## src/rtl/shift_add_multiplier_pkg.sv

```systemverilog
// Shared definitions for the shift-and-add multiplier: state encoding and default width.
package shift_add_multiplier_pkg;

    localparam int unsigned N_DEFAULT = 16;

    typedef enum logic [1:0] {
        ST_IDLE = 2'd0,
        ST_RUN  = 2'd1,
        ST_DONE = 2'd2
    } state_t;

endpackage

```

## src/rtl/n_bit_adder.sv

```systemverilog
// Combinational N-bit adder with carry in and carry out.
module n_bit_adder #(
    parameter int unsigned N = 16
) (
    input  logic [N-1:0] a,
    input  logic [N-1:0] b,
    input  logic         cin,
    output logic [N-1:0] sum,
    output logic         cout
);

    assign {cout, sum} = (N+1)'(a) + (N+1)'(b) + (N+1)'(cin);

endmodule

```

## src/rtl/shift_add_multiplier.sv

```systemverilog
// Sequential unsigned N x N -> 2N multiplier, one shift-and-add step per clock
// through a single shared n_bit_adder instance.
module shift_add_multiplier
    import shift_add_multiplier_pkg::*;
#(
    parameter int unsigned N = N_DEFAULT
) (
    input  logic           clk,
    input  logic           rst,
    input  logic           start,
    input  logic [N-1:0]   a,
    input  logic [N-1:0]   b,
    output logic           ready,
    output logic           done,
    output logic [2*N-1:0] product
);

    localparam int unsigned CNT_W = $clog2(N);

    state_t             state_q;
    state_t             state_d;
    logic   [N-1:0]     m_q;
    logic   [N-1:0]     q_q;
    logic   [N-1:0]     acc_q;
    logic   [CNT_W-1:0] cnt_q;
    logic               load;
    logic               step;
    logic               last;

    logic   [N-1:0]     add_b;
    logic   [N-1:0]     sum;
    logic               cout;
    logic   [N-1:0]     acc_next;
    logic   [N-1:0]     q_next;

    // Partial product: add the multiplicand only when the current multiplier LSB is set.
    assign add_b = q_q[0] ? m_q : '0;

    n_bit_adder #(.N(N)) u_adder (
        .a    (acc_q),
        .b    (add_b),
        .cin  (1'b0),
        .sum  (sum),
        .cout (cout)
    );

    // {cout, sum, Q} shifted right by one; cout becomes the new ACC MSB.
    assign acc_next = {cout, sum[N-1:1]};
    assign q_next   = {sum[0], q_q[N-1:1]};

    // Next-state and step control.
    always_comb begin
        state_d = state_q;
        load    = 1'b0;
        step    = 1'b0;
        last    = 1'b0;
        case (state_q)
            ST_IDLE: begin
                if (start) begin
                    load    = 1'b1;
                    state_d = ST_RUN;
                end
            end
            ST_RUN: begin
                step = 1'b1;
                if (cnt_q == CNT_W'(N - 1)) begin
                    last    = 1'b1;
                    state_d = ST_DONE;
                end
            end
            ST_DONE: state_d = ST_IDLE;
            default: state_d = ST_IDLE;
        endcase
    end

    // State register, datapath and registered outputs.
    always_ff @(posedge clk) begin
        if (rst) begin
            state_q <= ST_IDLE;
            m_q     <= '0;
            q_q     <= '0;
            acc_q   <= '0;
            cnt_q   <= '0;
            ready   <= 1'b1;
            done    <= 1'b0;
            product <= '0;
        end else begin
            state_q <= state_d;
            ready   <= (state_d == ST_IDLE);
            done    <= (state_d == ST_DONE);
            if (load) begin
                m_q   <= a;
                q_q   <= b;
                acc_q <= '0;
                cnt_q <= '0;
            end else if (step) begin
                acc_q <= acc_next;
                q_q   <= q_next;
                cnt_q <= cnt_q + CNT_W'(1);
            end
            if (last) begin
                product <= {acc_next, q_next};
            end
        end
    end

endmodule

```

## config.mk

```make
export PLATFORM = asap7
export DESIGN_NAME = shift_add_multiplier
export DESIGN_NICKNAME = d
export VERILOG_FILES = /design/src/rtl/shift_add_multiplier_pkg.sv /design/src/rtl/n_bit_adder.sv /design/src/rtl/shift_add_multiplier.sv
export SDC_FILE = /design/constraint.sdc
export NUM_CORES = 1
export LEC_CHECK = 0
export CAP_MARGIN = 5
export CORE_AREA = 1 1 12.7 12.9
export CORNER = TC
export CTS_CLUSTER_SIZE = 16
export DETAILED_ROUTE_END_ITERATION = 6
export DIE_AREA = 0 0 13.7 13.9
export DONT_BUFFER_PORTS = 1
export PLACE_DENSITY = 0.84
export SETUP_SLACK_MARGIN = 15.0
export SLEW_MARGIN = 10
export SYNTH_ARGS = -nofsm -noshare
export SYNTH_HDL_FRONTEND = slang
export SYNTH_SLANG_ARGS = --single-unit
export TNS_END_PERCENT = 5
```

## constraint.sdc

```tcl
# times in ps, capacitances in fF
create_clock -name clk -period 482 [get_ports clk]
set_clock_uncertainty 10 [all_clocks]
set_input_delay 96.4 -clock clk [delete_from_list [all_inputs] [get_ports clk]]
set_output_delay 96.4 -clock clk [all_outputs]
set_load 2 [all_outputs]
```

; Word-level counts from Yosys, hierarchy flattened
; Index checks and enable logic that the tools add are counted.
; W data, S select, Z words.
[word_totals]
regBits = 88
output_inout_bits = 34
wordCells = 28
inputBits = 35
[op_classes]
n_eq_ne = 3
mux = 11
reduce_logical = 4
add_sub_neg = 2
[ops]
columns = cell, count
row1 = $mux W16, 3
row2 = $add A16 B16 Y17, 1
row3 = $mux W1, 5
row4 = $add A4 B1 Y4 const B, 1
row5 = $eq A4 B4 Y1 const B, 1
row6 = $logic_not A2 Y1, 2
row7 = $mux W2, 2
row8 = $pmux W2 S2, 1
row9 = $eq A2 B1 Y1 const B, 1
row10 = $eq A2 B2 Y1 const B, 1
row11 = $reduce_bool A2 Y1, 1
row12 = $reduce_or A2 Y1, 1

; Logic depth before layout (Yosys ltp)
; Gate-level depths: netlist of the first run.
[logic_depth]
depth_word = 4
depth_mapped = 13
ltp_nobuf = 10

; Cells and area by module
; From an unflattened synthesis of the first run, not the netlist that was laid out.
[unflattened]
cells_unflattened = 519
area_unflattened_um2 = 67.258
[modules_own_cells]
columns = mod, n_inst, seq_area_each_um2, cells_per_inst, area_each_um2
row1 = shift_add_multiplier, 1, 25.369, 402, 53.421
row2 = n_bit_adder, 1, 0.000, 117, 13.836

; Worst setup path before layout of the first run
; Ideal clock, no wire load.
[synth_timing]
kind = register to register
startpoint = register q_q[0]
endpoint = register product[25]
path_buffers = 3
setup_time_ps = 20.1
arrival_ps = 466.4
required_ps = 451.9
path_slack_ps = -14.5
period_less_slack_ps = 496.5
stages_incl_launch_ff = 14
cell_sequence = DFFHQNx1 BUFx2 BUFx2 BUFx2 OR3x1 FAx1 INVx1 OR4x1 OA21x2 AO32x1 AO221x1 AND2x2 XNOR2x2 OA211x2
[synth_via]
elab_chain_len = 2
[synth_lines]
columns = item, line
row1 = "start, declared", shift_add_multiplier.sv:23  ; logic [N-1:0] q_q;
row2 = "start signal, assigned", shift_add_multiplier.sv:98  ; q_q <= q_next;
row3 = $mux W16, shift_add_multiplier.sv:37  ; assign add_b = q_q[0] ? m_q : '0;
row4 = $add A16 B16 Y17, n_bit_adder.sv:12  ; assign {cout, sum} = (N+1)'(a) + (N+1)'(b) + (N+1)'(cin);
row5 = "end signal, assigned", shift_add_multiplier.sv:102  ; product <= {acc_next, q_next};
row6 = "end, declared", shift_add_multiplier.sv:15  ; output logic [2*N-1:0] product
; No other way between the ends.
; A chain may end at the register's enable or synchronous reset.

; Final worst setup path of the first run
[layout_timing]
startpoint = register q_q[0]
endpoint = register acc_q[14]
[layout_via]
elab_chain_len = 2
[layout_lines]
columns = item, line
row1 = $mux W16, shift_add_multiplier.sv:37
row2 = $add A16 B16 Y17, n_bit_adder.sv:12
row3 = "end signal, assigned", shift_add_multiplier.sv:97  ; acc_q <= acc_next;
row4 = "end, declared", shift_add_multiplier.sv:24  ; logic [N-1:0] acc_q;
; No other way between the ends.

==> metrics, run 1 <==
share of post-route cells with drive strength above 1=around 34%; setup violators final=0; Slew HR=between 40 and 50%; maximum root-to-sink buffer count=2; post-DR wirelength/cell=roughly 2.2 um; die width=between 10 and 15 um; DR pass1 iterations=4; PD cells=5500 nW/um^2; Critical Path RT=about 530 ps; final setup TNS=0 ps; largest family of logic cells by synthesized area=compound AO/OA/AOI/OAI gates; Pins Over Slew Limit=0; Slew @ Worst Pin=between 150 and 200 ps; non-filler cells, final=680; Mapped Cells=~620; Hold Crit Depth=1; CTS tree=built; Reg-to-Reg Start=q_q[0]$_SDFFE_PP0P_; vias in the first global route=between 4000 and 5000; Compound-Gate Fraction of Synth Area=roughly a quarter; main flop type after synthesis=DFFHQNx1; Critical Path End Type=flip-flop; GRT overflow=0; r2r worst-path depth=9; Reg-to-Reg End=acc_q[14]$_SDFFE_PP0P_; Worst Hold Endpoint=product[28]$_SDFFE_PP0P_; Ys Warns=1; cells along the critical path=BUFx3, INVx1, OA21x2, OR3x1, AO221x1, AND3x2, OAI22x1, AND4x1, OR3x2; hold_sp=rst; WP data arrival=around 460 ps; Yosys cell types=37; PortBufs=0; Post-Synthesis Net Count=about 650; RSZ-0062 raised after global routing=false; Placed Cells=~660; Simple-Gate Fraction of Synth Area=about a fifth; slowest stage delay, CP=between 60 and 70 ps; via count=between 5000 and 6000; remaining antenna violation count=0; Placer Congestion=0.542; Synth-to-Final Area Change=1.95%; asr flop ratio synth=0%; reg2reg setup slack=~67 ps; fraction of the mapped netlist area in adder cells=approximately 2.2%; starting density of the core=a little under three fifths; FF+latch count, synth=between 80 and 90; CP Max Fanout=24; die area=approximately 190 um^2; crit path launch type=flip-flop; Avg Synthesized Cell Area=between 0.1 and 0.15 um^2; DPL Wire Length=1070 um; largest net degree at the start of global routing=29; Slowest-stage cell, CP=DFFHQNx2; CP Class=flip-flop to flip-flop; xor and xnor area share after synthesis=7.17%; Clock Sinks=87; NumNets Final=625; Clk Latency, worst-skew pair=~67 ps; Final Power=roughly 430 uW; HP Class=primary input to flip-flop; Remaining DRCs=0; PostCTS Resize Cnt=0; Seq/Total Area, Yosys=33.2%; fmax=2.41 GHz; first-pass GRT wire length=around 2400 um; die height=approximately 14 um; clk slew on worst S/H paths=29 ps; Final Hold Vio Count=0; Tmin final=around 410 ps; period utilization=a little under nine tenths; most common cell after layout, fill and taps aside=INVx1; LEAKAGE=0.0699 uW; Rows=between 40 and 50; most frequent cells in the layout=INVx1 (96), DFFHQNx1 (86), OA211x2 (52), NAND2x1 (41); TritonCTS Buffers=9; Synth Cell Area=76.4 um^2; peak supply drop=between 0.0015 and 0.002 V; diodes inserted=0; Final Hold Slack=approximately 13 ps; status=complete, no violations; Via density=between 7 and 8; max-cap violations=0; Boundary Pins=69; hold buffers post-CTS=0; Core ar.=around 140 um^2; H-tree depth=3; root buf cell=BUFx4; drt initial violations=around 200; gr usage total=under 10%; final wirelength=roughly 1500 um; Post-CTS Setup Inserts=0
-- critical path: cells and delay by family, from the launching register on --
family	cells	cell delay, ps
buffers and inverters	2	104
AOI/OAI and AO/OA	3	101
and+or+nand+nor	4	117
DFF	1	66
-- cells in the mapped netlist (2+ instances only) --
| cell | number | share of area [%] |
|---|---|---|
| INVx1 | 96 | 5.5 |
| DFFHQNx1 | 87 | 33 |
| OA211x2 | 52 | 7.9 |
| BUFx2 | 42 | 4.0 |
| NAND2x1 | 41 | 4.7 |
| OR3x1 | 32 | 3.7 |
| XNOR2x2 | 32 | 6.7 |
| OR2x2 | 30 | 3.4 |
| AO221x1 | 23 | 4.4 |
| NOR2x1 | 22 | 2.5 |
| AO21x1 | 20 | 2.3 |
| OA21x2 | 19 | 2.5 |
| AND2x2 | 15 | 1.7 |
| OAI22x1 | 14 | 2.7 |
| OR4x1 | 12 | 1.6 |
| MAJx2 | 11 | 1.9 |
| OAI21x1 | 11 | 1.7 |
| AOI21x1 | 9 | 1.4 |
| AND3x1 | 8 | 0.92 |
| AND4x1 | 5 | 0.67 |
| OA22x2 | 5 | 0.95 |
| AO22x1 | 4 | 0.69 |
| BUFx6f | 4 | 0.76 |
| OR5x1 | 4 | 0.61 |
| AO31x2 | 3 | 0.92 |
| AO32x1 | 2 | 0.31 |
| BUFx3 | 2 | 0.23 |
| OR3x2 | 2 | 0.27 |
| XNOR2x1 | 2 | 0.46 |
-- area by class of cell --
| cell class | count | area, um^2 |
|---|---|---|
| clock buffer | 10 | 0.991 |
| clock inverter | 6 | 1.04 |
| fill | 659 | 57.5 |
| inverter | 97 | 4.26 |
| multi-input combinational | 384 | 42.9 |
| sequential | 87 | 25.4 |
| tap | 86 | 2.51 |
| timing repair buffer | 10 | 0.875 |
-- logic make-up (layout without fill, tap and decap cells) --
family / count (synthesis) / after routing
AOI/OAI and AO/OA: 164 / 164
xor gates and xnor gates: 34 / 34
adders and majority gates: 12 / 12
buffers and inverters: 146 / 123
DFF: 87 / 87
and+or+nand+nor: 174 / 174
-- power breakdown --
group / switching (uW) / internal [uW]
Sequential: 13.3 / 223
Combinational: 33.2 / 31.0
Clock: 83.6 / 43.9
-- flip-flops by register name, indices dropped and copies added (netlist names) --
signal	cells
acc_q	16
cnt_q	4
m_q	16
ready	1
state_q	1
q_q	16
done	1
product	32
-- per-layer routing --
metal / vias to the layer above / GRT usage (%) / routed length, um
M4: 51 / 2.20 / 156
M2: 2848 / 22.5 / 571
M5: 0 / 3.30 / 58
M3: 376 / 18.4 / 698
M7: - / 0 / 0
M1: 2044 / - / -
M6: 0 / 0 / 0
-- stage by stage --
| step | setup WS (ps) | instance area (um^2) | util (%) |
|---|---|---|---|
| CTS | 71.6 | 77.9 | 57.5 |
| global route | 56.2 | 77.9 | 57.5 |
| finish | 67.0 | 77.9 | 57.5 |
| detailed placement | 72.9 | 75.9 | 56.0 |
| global placement | 75.1 | 75.9 | 56.0 |
| floorplan | 15.4 | 76.5 | - |
-- how the worst max path moves through the flow --
stage,start,to,cells past startpoint
after floorplan,q_q[0]$_SDFFE_PP0P_,product[25]$_SDFFE_PP0P_,13
after global placement,q_q[0]$_SDFFE_PP0P_,product[25]$_SDFFE_PP0P_,9
after detailed placement,q_q[0]$_SDFFE_PP0P_,acc_q[9]$_SDFFE_PP0P_,9
after CTS,q_q[0]$_SDFFE_PP0P_,product[25]$_SDFFE_PP0P_,9
after global routing,q_q[0]$_SDFFE_PP0P_,acc_q[14]$_SDFFE_PP0P_,9
final,q_q[0]$_SDFFE_PP0P_,acc_q[14]$_SDFFE_PP0P_,9
No activity file was read; power rests on OpenSTA's default activity.
==> run 2: changes to the inputs <==
--- a/config.mk
+++ b/config.mk
@@ -5,12 +5,13 @@
 export SDC_FILE = /design/constraint.sdc
 export NUM_CORES = 1
 export LEC_CHECK = 0
+export ABC_AREA = 1
 export CAP_MARGIN = 5
-export CORE_AREA = 1 1 12.7 12.9
+export CORE_AREA = 1 1 12.5 12.7
 export CORNER = TC
 export CTS_CLUSTER_SIZE = 16
 export DETAILED_ROUTE_END_ITERATION = 6
-export DIE_AREA = 0 0 13.7 13.9
+export DIE_AREA = 0 0 13.5 13.7
 export DONT_BUFFER_PORTS = 1
 export PLACE_DENSITY = 0.84
 export SETUP_SLACK_MARGIN = 15.0
==> metrics, run 2 <==
Placer Congestion=0.563 (+3.7%); reg2reg setup slack=98 ps (+31 ps); vias in the first global route=4576 (-5.4%); slowest stage delay, CP=85 ps (+19 ps); most common cell after layout, fill and taps aside=INVx1; Boundary Pins=69 (unchanged); Finished Cell Area=76.1 um^2 (-2.3%); Synth-to-Final Area Change=3.51%; Final Hold Slack=24.8 ps (+12.2 ps); die width=13.5 um (-1.5%); setup violators final=0 (unchanged); Post-CTS Setup Inserts=0 (unchanged); Switch Pwr=130 uW (-0.17%); top-count cell post-synth=INVx1; Clk network pwr share=27.7% (-2.1 points); starting density of the core=55.3% (-1.1 points); remaining antenna violation count=0 (unchanged); fmax=2.61 GHz (+8.1%); Comb pwr share=17.7% (+2.7 points); Remaining DRCs=0 (unchanged); Via density=6.92 (-12%); Tmin final=384 ps (-31.1 ps); Seq/Total Area, Yosys=34.5% (+1.3 points); share of post-route cells with drive strength above 1=19.4% (-14 points); crit path launch type=flip-flop; H-tree depth=3 (unchanged); Rows=43 (unchanged); Yosys top cell area share=34.5% (+1.3 points); largest net degree at the start of global routing=49 (+69%); Clk Latency, worst-skew pair=65 ps (-2 ps); first-pass GRT wire length=2110 um (-11%); FF+latch count, synth=87 (unchanged); final setup TNS=0 ps (unchanged); largest register by flop count=product; Largest register FFs=32 (unchanged); cells along the critical path=BUFx3, NOR2x1, XOR2x2, NOR2x2, INVx1, NOR2x1, AND2x2, INVx2, NAND2x1, XOR2x2, AOI21x1; hold buffers post-CTS=0 (unchanged); die area=185 um^2 (-2.9%); HP Class=primary input to flip-flop; commonest cells in the netlist=INVx1 (95), DFFHQNx1 (87), AOI21x1 (79); M4 WL=111 um (-29%); clk slew on worst S/H paths=27 ps (-2 ps); post-DR wirelength/cell=1.91 um (-13%); die height=13.7 um (-1.4%); area post-placement=74.6 um^2 (-1.7%); Post-Synthesis Net Count=628 (-3.8%); Synth Cell Area=73.5 um^2 (-3.8%); PortBufs=0 (unchanged); Critical Path RT=523 ps (-5 ps); drt initial violations=90 (-54%); PostCTS Resize Cnt=0 (unchanged); status=complete, no violations; final wirelength=1290 um (-13%); GRT overflow=0 (unchanged); DR pass1 iterations=4 (unchanged); asr flop ratio synth=0% (unchanged); DRT M2 WL=490 um (-14%); WP data arrival=425 ps (-36 ps); DPL Wire Length=983 um (-8.5%); Slew @ Worst Pin=165 ps (-10.2 ps); M3 wire length=625 um (-10%); gr usage total=8.81% (-0.70 points); CP Class=flip-flop to flip-flop; root buf cell=BUFx4; CTS tree=built; Synth area leaders=DFFHQNx1 (35%), AOI21x1 (13%), AO21x1 (8.6%), XOR2x2 (7.9%), NAND2x1 (6.4%); post-synth top area cell=DFFHQNx1; PD cells=5720 nW/um^2 (+4.0%); Avg Synthesized Cell Area=0.124 um^2 (+0.25%); Mapped Cells=592 (-4.1%); Util after Layout=57.2% (-0.29 points); via count=4668 (-12%); CP Max Fanout=11 (-54%); internal power=305 uW (+2.3%); maximum root-to-sink buffer count=2 (unchanged); Slew HR=48.5% (+3.2 points); Pins Over Slew Limit=0 (unchanged); most frequent cells in the layout=INVx1 (95), DFFHQNx1 (87), AOI21x1 (79), AO21x1 (72), NAND2x1 (54); main flop type after synthesis=DFFHQNx1; Yosys cell types=27 (-27%); diodes inserted=0 (unchanged); Final Power=435 uW (+1.5%); Core ar.=133 um^2 (-1.9%); Critical Path End Type=flip-flop; TritonCTS Buffers=9 (unchanged); max-cap violations=0 (unchanged); NumNets Final=621 (-0.64%); Flop pwr share=54.6% (-0.6 points); LEAKAGE=0.0631 uW (-9.7%); Ys Warns=1 (unchanged); Slowest-stage cell, CP=DFFHQNx1; Net Sw Frac=29.9% (-0.51 points); Clock Sinks=87 (unchanged); RSZ-0062 raised after global routing=false; Final Hold Vio Count=0 (unchanged); peak supply drop=0.00235 V (+42%); period utilization=79.6% (-6.5 points)
==> run 2: changes by cell type after synthesis, moves of 15 or more <==
cell	change
AO221x1	-23
AOI21x1	+70
NOR2x1	+15
OA211x2	-37
XOR2x2	+36
XNOR2x2	-32
OR3x1	-31
OR2x2	-30
BUFx2	-17
AO21x1	+52
==> run 2: critical path, delay by kind of cell, from the launching register on <==
| kind | cells | cell delay (ps) |
|---|---|---|
| flops | 1 | 85 |
| compound gates | 1 | 12 |
| buf+inv | 3 | 74 |
| simple gates | 5 | 103 |
| xor+xnor | 2 | 82 |
==> run 2: logic make-up after synthesis <==
family	synth area share [%]
compound gates	31.0
simple gates	17.2
buf+inv	9.13
flops	34.5
xor+xnor	7.86
fa+ha+maj	0.278
==> run 2: metrics by stage <==
| step | setup WS [ps] | instances |
|---|---|---|
| 2_1_floorplan | 116 | 592 |
| 3_3_place_gp | 107 | 660 |
| 3_5_place_dp | 102 | 660 |
| 4_1_cts | 100 | 675 |
| 5_1_grt | 87.2 | 675 |
| 6_report | 98.1 | 675 |
==> run 2: metal layers <==
layer | part of all wire (%) | global-route usage [%]
M2 | 38 | 19.3
M3 | 49 | 17.5
M4 | 8.6 | 2.83
M5 | 4.6 | 3.55
M6 | 0 | 0
M7 | 0 | 0
==> run 2: final cells by class <==
cell class              instances  area (um^2)
multi-input cells             378         41.4
flip-flops and latches         87         25.4
well taps                      86         2.51
inverters                      99         4.39
clock buffers                  11         1.15
clock inverters                 4        0.365
repair buffers                 10        0.875
fillers                       670         56.8
==> run 2: path summary, 6_finish.rpt <==
kind | from | endpoint | depth (start not counted)
setup / recovery | q_q[0]$_SDFFE_PP0P_ | product[23]$_SDFFE_PP0P_ | 11
hold / removal | b[15] | q_q[15]$_SDFFE_PP0P_ | 2
setup reg to reg | q_q[0]$_SDFFE_PP0P_ | product[23]$_SDFFE_PP0P_ | 11
hold reg to reg | product[5]$_SDFFE_PP0P_ | product[5]$_SDFFE_PP0P_ | 1
==> run 2: power groups by stage <==
stage,Sequential [uW],Clock (uW),Combinational [uW]
floorplan,244,0,75.0
global placement,246,0,75.8
detailed placement,246,0,77.0
CTS,237,122,77.3
global route,238,127,80.8
finish,237,120,77.1
==> run 3: changes to the inputs <==
==> constraint.sdc (replaced) <==
# times in ps, capacitances in fF
create_clock -name clk -period 337 [get_ports clk]
set_clock_uncertainty 10 [all_clocks]
set_input_delay 67.4 -clock clk [delete_from_list [all_inputs] [get_ports clk]]
set_output_delay 67.4 -clock clk [all_outputs]
set_load 2 [all_outputs]
==> metrics, run 3 (synthesis gave the netlist of run 2 again) <==
Clk network pwr share=27.8% (about the same); most common cell after layout, fill and taps aside=INVx1; largest net degree at the start of global routing=34 (-31%); Via density=6.92 (about the same); PortBufs=0 (unchanged); DPL Wire Length=1010 um (+3.2%); NumNets Final=663 (+6.8%); via count=4969 (+6.4%); Core ar.=133 um^2 (unchanged); Clock Sinks=87 (unchanged); r2r worst-path depth=10 (-1); slowest stage delay, CP=66 ps (-18 ps); hold_sp=a[11]; Comb pwr share=20.1% (+2.4 points); maximum root-to-sink buffer count=2 (unchanged); clk slew on worst S/H paths=28 ps (about the same); period utilization=97.9% (+18 points); Remaining DRCs=0 (unchanged); Reg-to-Reg End=product[26]$_SDFFE_PP0P_; reg2reg setup slack=7 ps (-91 ps); Clk Latency, worst-skew pair=67 ps (about the same); Worst Hold Endpoint=m_q[11]$_SDFFE_PP0P_; PD cells=8050 nW/um^2 (+41%); post-DR wirelength/cell=1.93 um (+1.2%); Pins Over Slew Limit=0 (unchanged); Net Sw Frac=30.0% (+0.13 points); DR pass1 iterations=4 (unchanged); GRT overflow=0 (unchanged); share of post-route cells with drive strength above 1=26.7% (+7.4 points); die area=185 um^2 (unchanged); Critical Path RT=378 ps (-145 ps); Flop pwr share=52.1% (-2.5 points); CP Class=flip-flop to flip-flop; setup violators final=0 (unchanged); TritonCTS Buffers=9 (unchanged); first-pass GRT wire length=2210 um (+4.8%); peak supply drop=0.00398 V (+69%); Critical Path End Type=flip-flop; H-tree depth=3 (unchanged); Synth-to-Final Area Change=9.94%; Final Hold Vio Count=0 (unchanged); Largest register FFs=32 (unchanged); HP Class=primary input to flip-flop; Slew HR=56.5% (+8.0 points); crit path launch type=flip-flop; internal power=455 uW (+49%); CTS tree=built; die height=13.7 um (unchanged); vias in the first global route=4785 (+4.6%); Tmin final=330 ps (-54.1 ps); WP data arrival=371 ps (-54 ps); max-cap violations=0 (unchanged); Rows=43 (unchanged); largest register by flop count=product; diodes inserted=0 (unchanged); drt initial violations=57 (-37%); remaining antenna violation count=0 (unchanged); final wirelength=1390 um (+7.7%); Worst path most repeated cell=AOI21x1; LEAKAGE=0.0709 uW (+12%); Switch Pwr=195 uW (+50%); starting density of the core=55.3% (unchanged); Slowest-stage cell, CP=DFFHQNx2; gr usage total=9.34% (+0.54 points); status=complete, no violations; most frequent cells in the layout=INVx1 (94), DFFHQNx1 (86), AOI21x1 (79), AO21x1 (71), NAND2x1 (48); CP Max Fanout=6 (-5); final setup TNS=0 ps (unchanged); RSZ-0062 raised after global routing=true; fmax=3.03 GHz (+16%); Boundary Pins=69 (unchanged); die width=13.5 um (unchanged); Slew @ Worst Pin=139 ps (-25.5 ps); Util after Layout=60.8% (+3.6 points); root buf cell=BUFx4; cells along the critical path=BUFx6f, BUFx3, NOR2x2, XOR2x2, NOR2x2, AOI21x1, OAI21x1, AOI21x1, XOR2x2, AOI21x1; Reg-to-Reg Start=q_q[0]$_SDFFE_PP0P_; Hold Crit Depth=1 (-1); Placer Congestion=0.566 (+0.53%)
run 3: power groups by stage:
stage / clock, uW / sequential (uW) / combinational [uW]
2_1_floorplan: 0 / 350 / 108
3_3_place_gp: 0 / 352 / 112
3_5_place_dp: 0 / 353 / 114
4_1_cts: 182 / 339 / 124
5_1_grt: 192 / 340 / 136
6_report: 181 / 339 / 131
run 3: repair_timing:
| item | CTS | global route |
|---|---|---|
| setup buffers | 8 | 7 |
| resized for setup | 5 | 12 |
| hold endpoints to repair | 24 | 9 |
| setup endpoints to repair | 18 | 20 |
| pin swaps | 8 | 26 |
| hold buffers | 8 | 9 |
run 3: critical path: cells and delay by family, from the launching register on:
kind	cells	cell delay, ps
simple gates	2	34
compound gates	4	74
xor+xnor	2	76
flops	1	66
buf+inv	2	51
run 3: final cells by class:
type	count	area, um^2
timing repair buffer	52	4.86
tap	86	2.51
clock inverter	3	0.321
multi-input combinational	378	42.0
clock buffer	13	1.34
sequential	87	25.4
inverter	99	4.43
fill	621	52.1
run 3: per-layer routing:
layer,vias to the layer above,GRT usage (%),routed length [um]
M7,-,0,0
M3,285,17.8,660
M5,0,3.97,55
M1,1979,-,-
M4,57,2.96,147
M2,2648,21.1,521
M6,0,0,0
run 3: worst max-delay path by stage:
| stage | from | end | depth (start not counted) |
|---|---|---|---|
| after detailed placement | q_q[0]$_SDFFE_PP0P_ | product[30]$_SDFFE_PP0P_ | 10 |
| after global routing | q_q[0]$_SDFFE_PP0P_ | product[23]$_SDFFE_PP0P_ | 11 |
| final | q_q[0]$_SDFFE_PP0P_ | product[26]$_SDFFE_PP0P_ | 10 |
| after global placement | q_q[0]$_SDFFE_PP0P_ | product[30]$_SDFFE_PP0P_ | 10 |
| after CTS | q_q[0]$_SDFFE_PP0P_ | product[23]$_SDFFE_PP0P_ | 11 |
| after floorplan | q_q[0]$_SDFFE_PP0P_ | acc_q[7]$_SDFFE_PP0P_ | 11 |
run 3: stage by stage:
step                cells  instance area [um^2]  hold WS, ps  total power (uW)  worst slack (ps)
floorplan             592                  73.6         41.4               457             -9.56
global placement      670                  75.8         42.5               464              4.41
detailed placement    670                  75.8         43.1               466             0.857
CTS                   702                  78.9        0.502               644              2.96
global route          718                  80.8       0.0198               668             -2.60
finish                718                  80.8         4.88               651              7.22
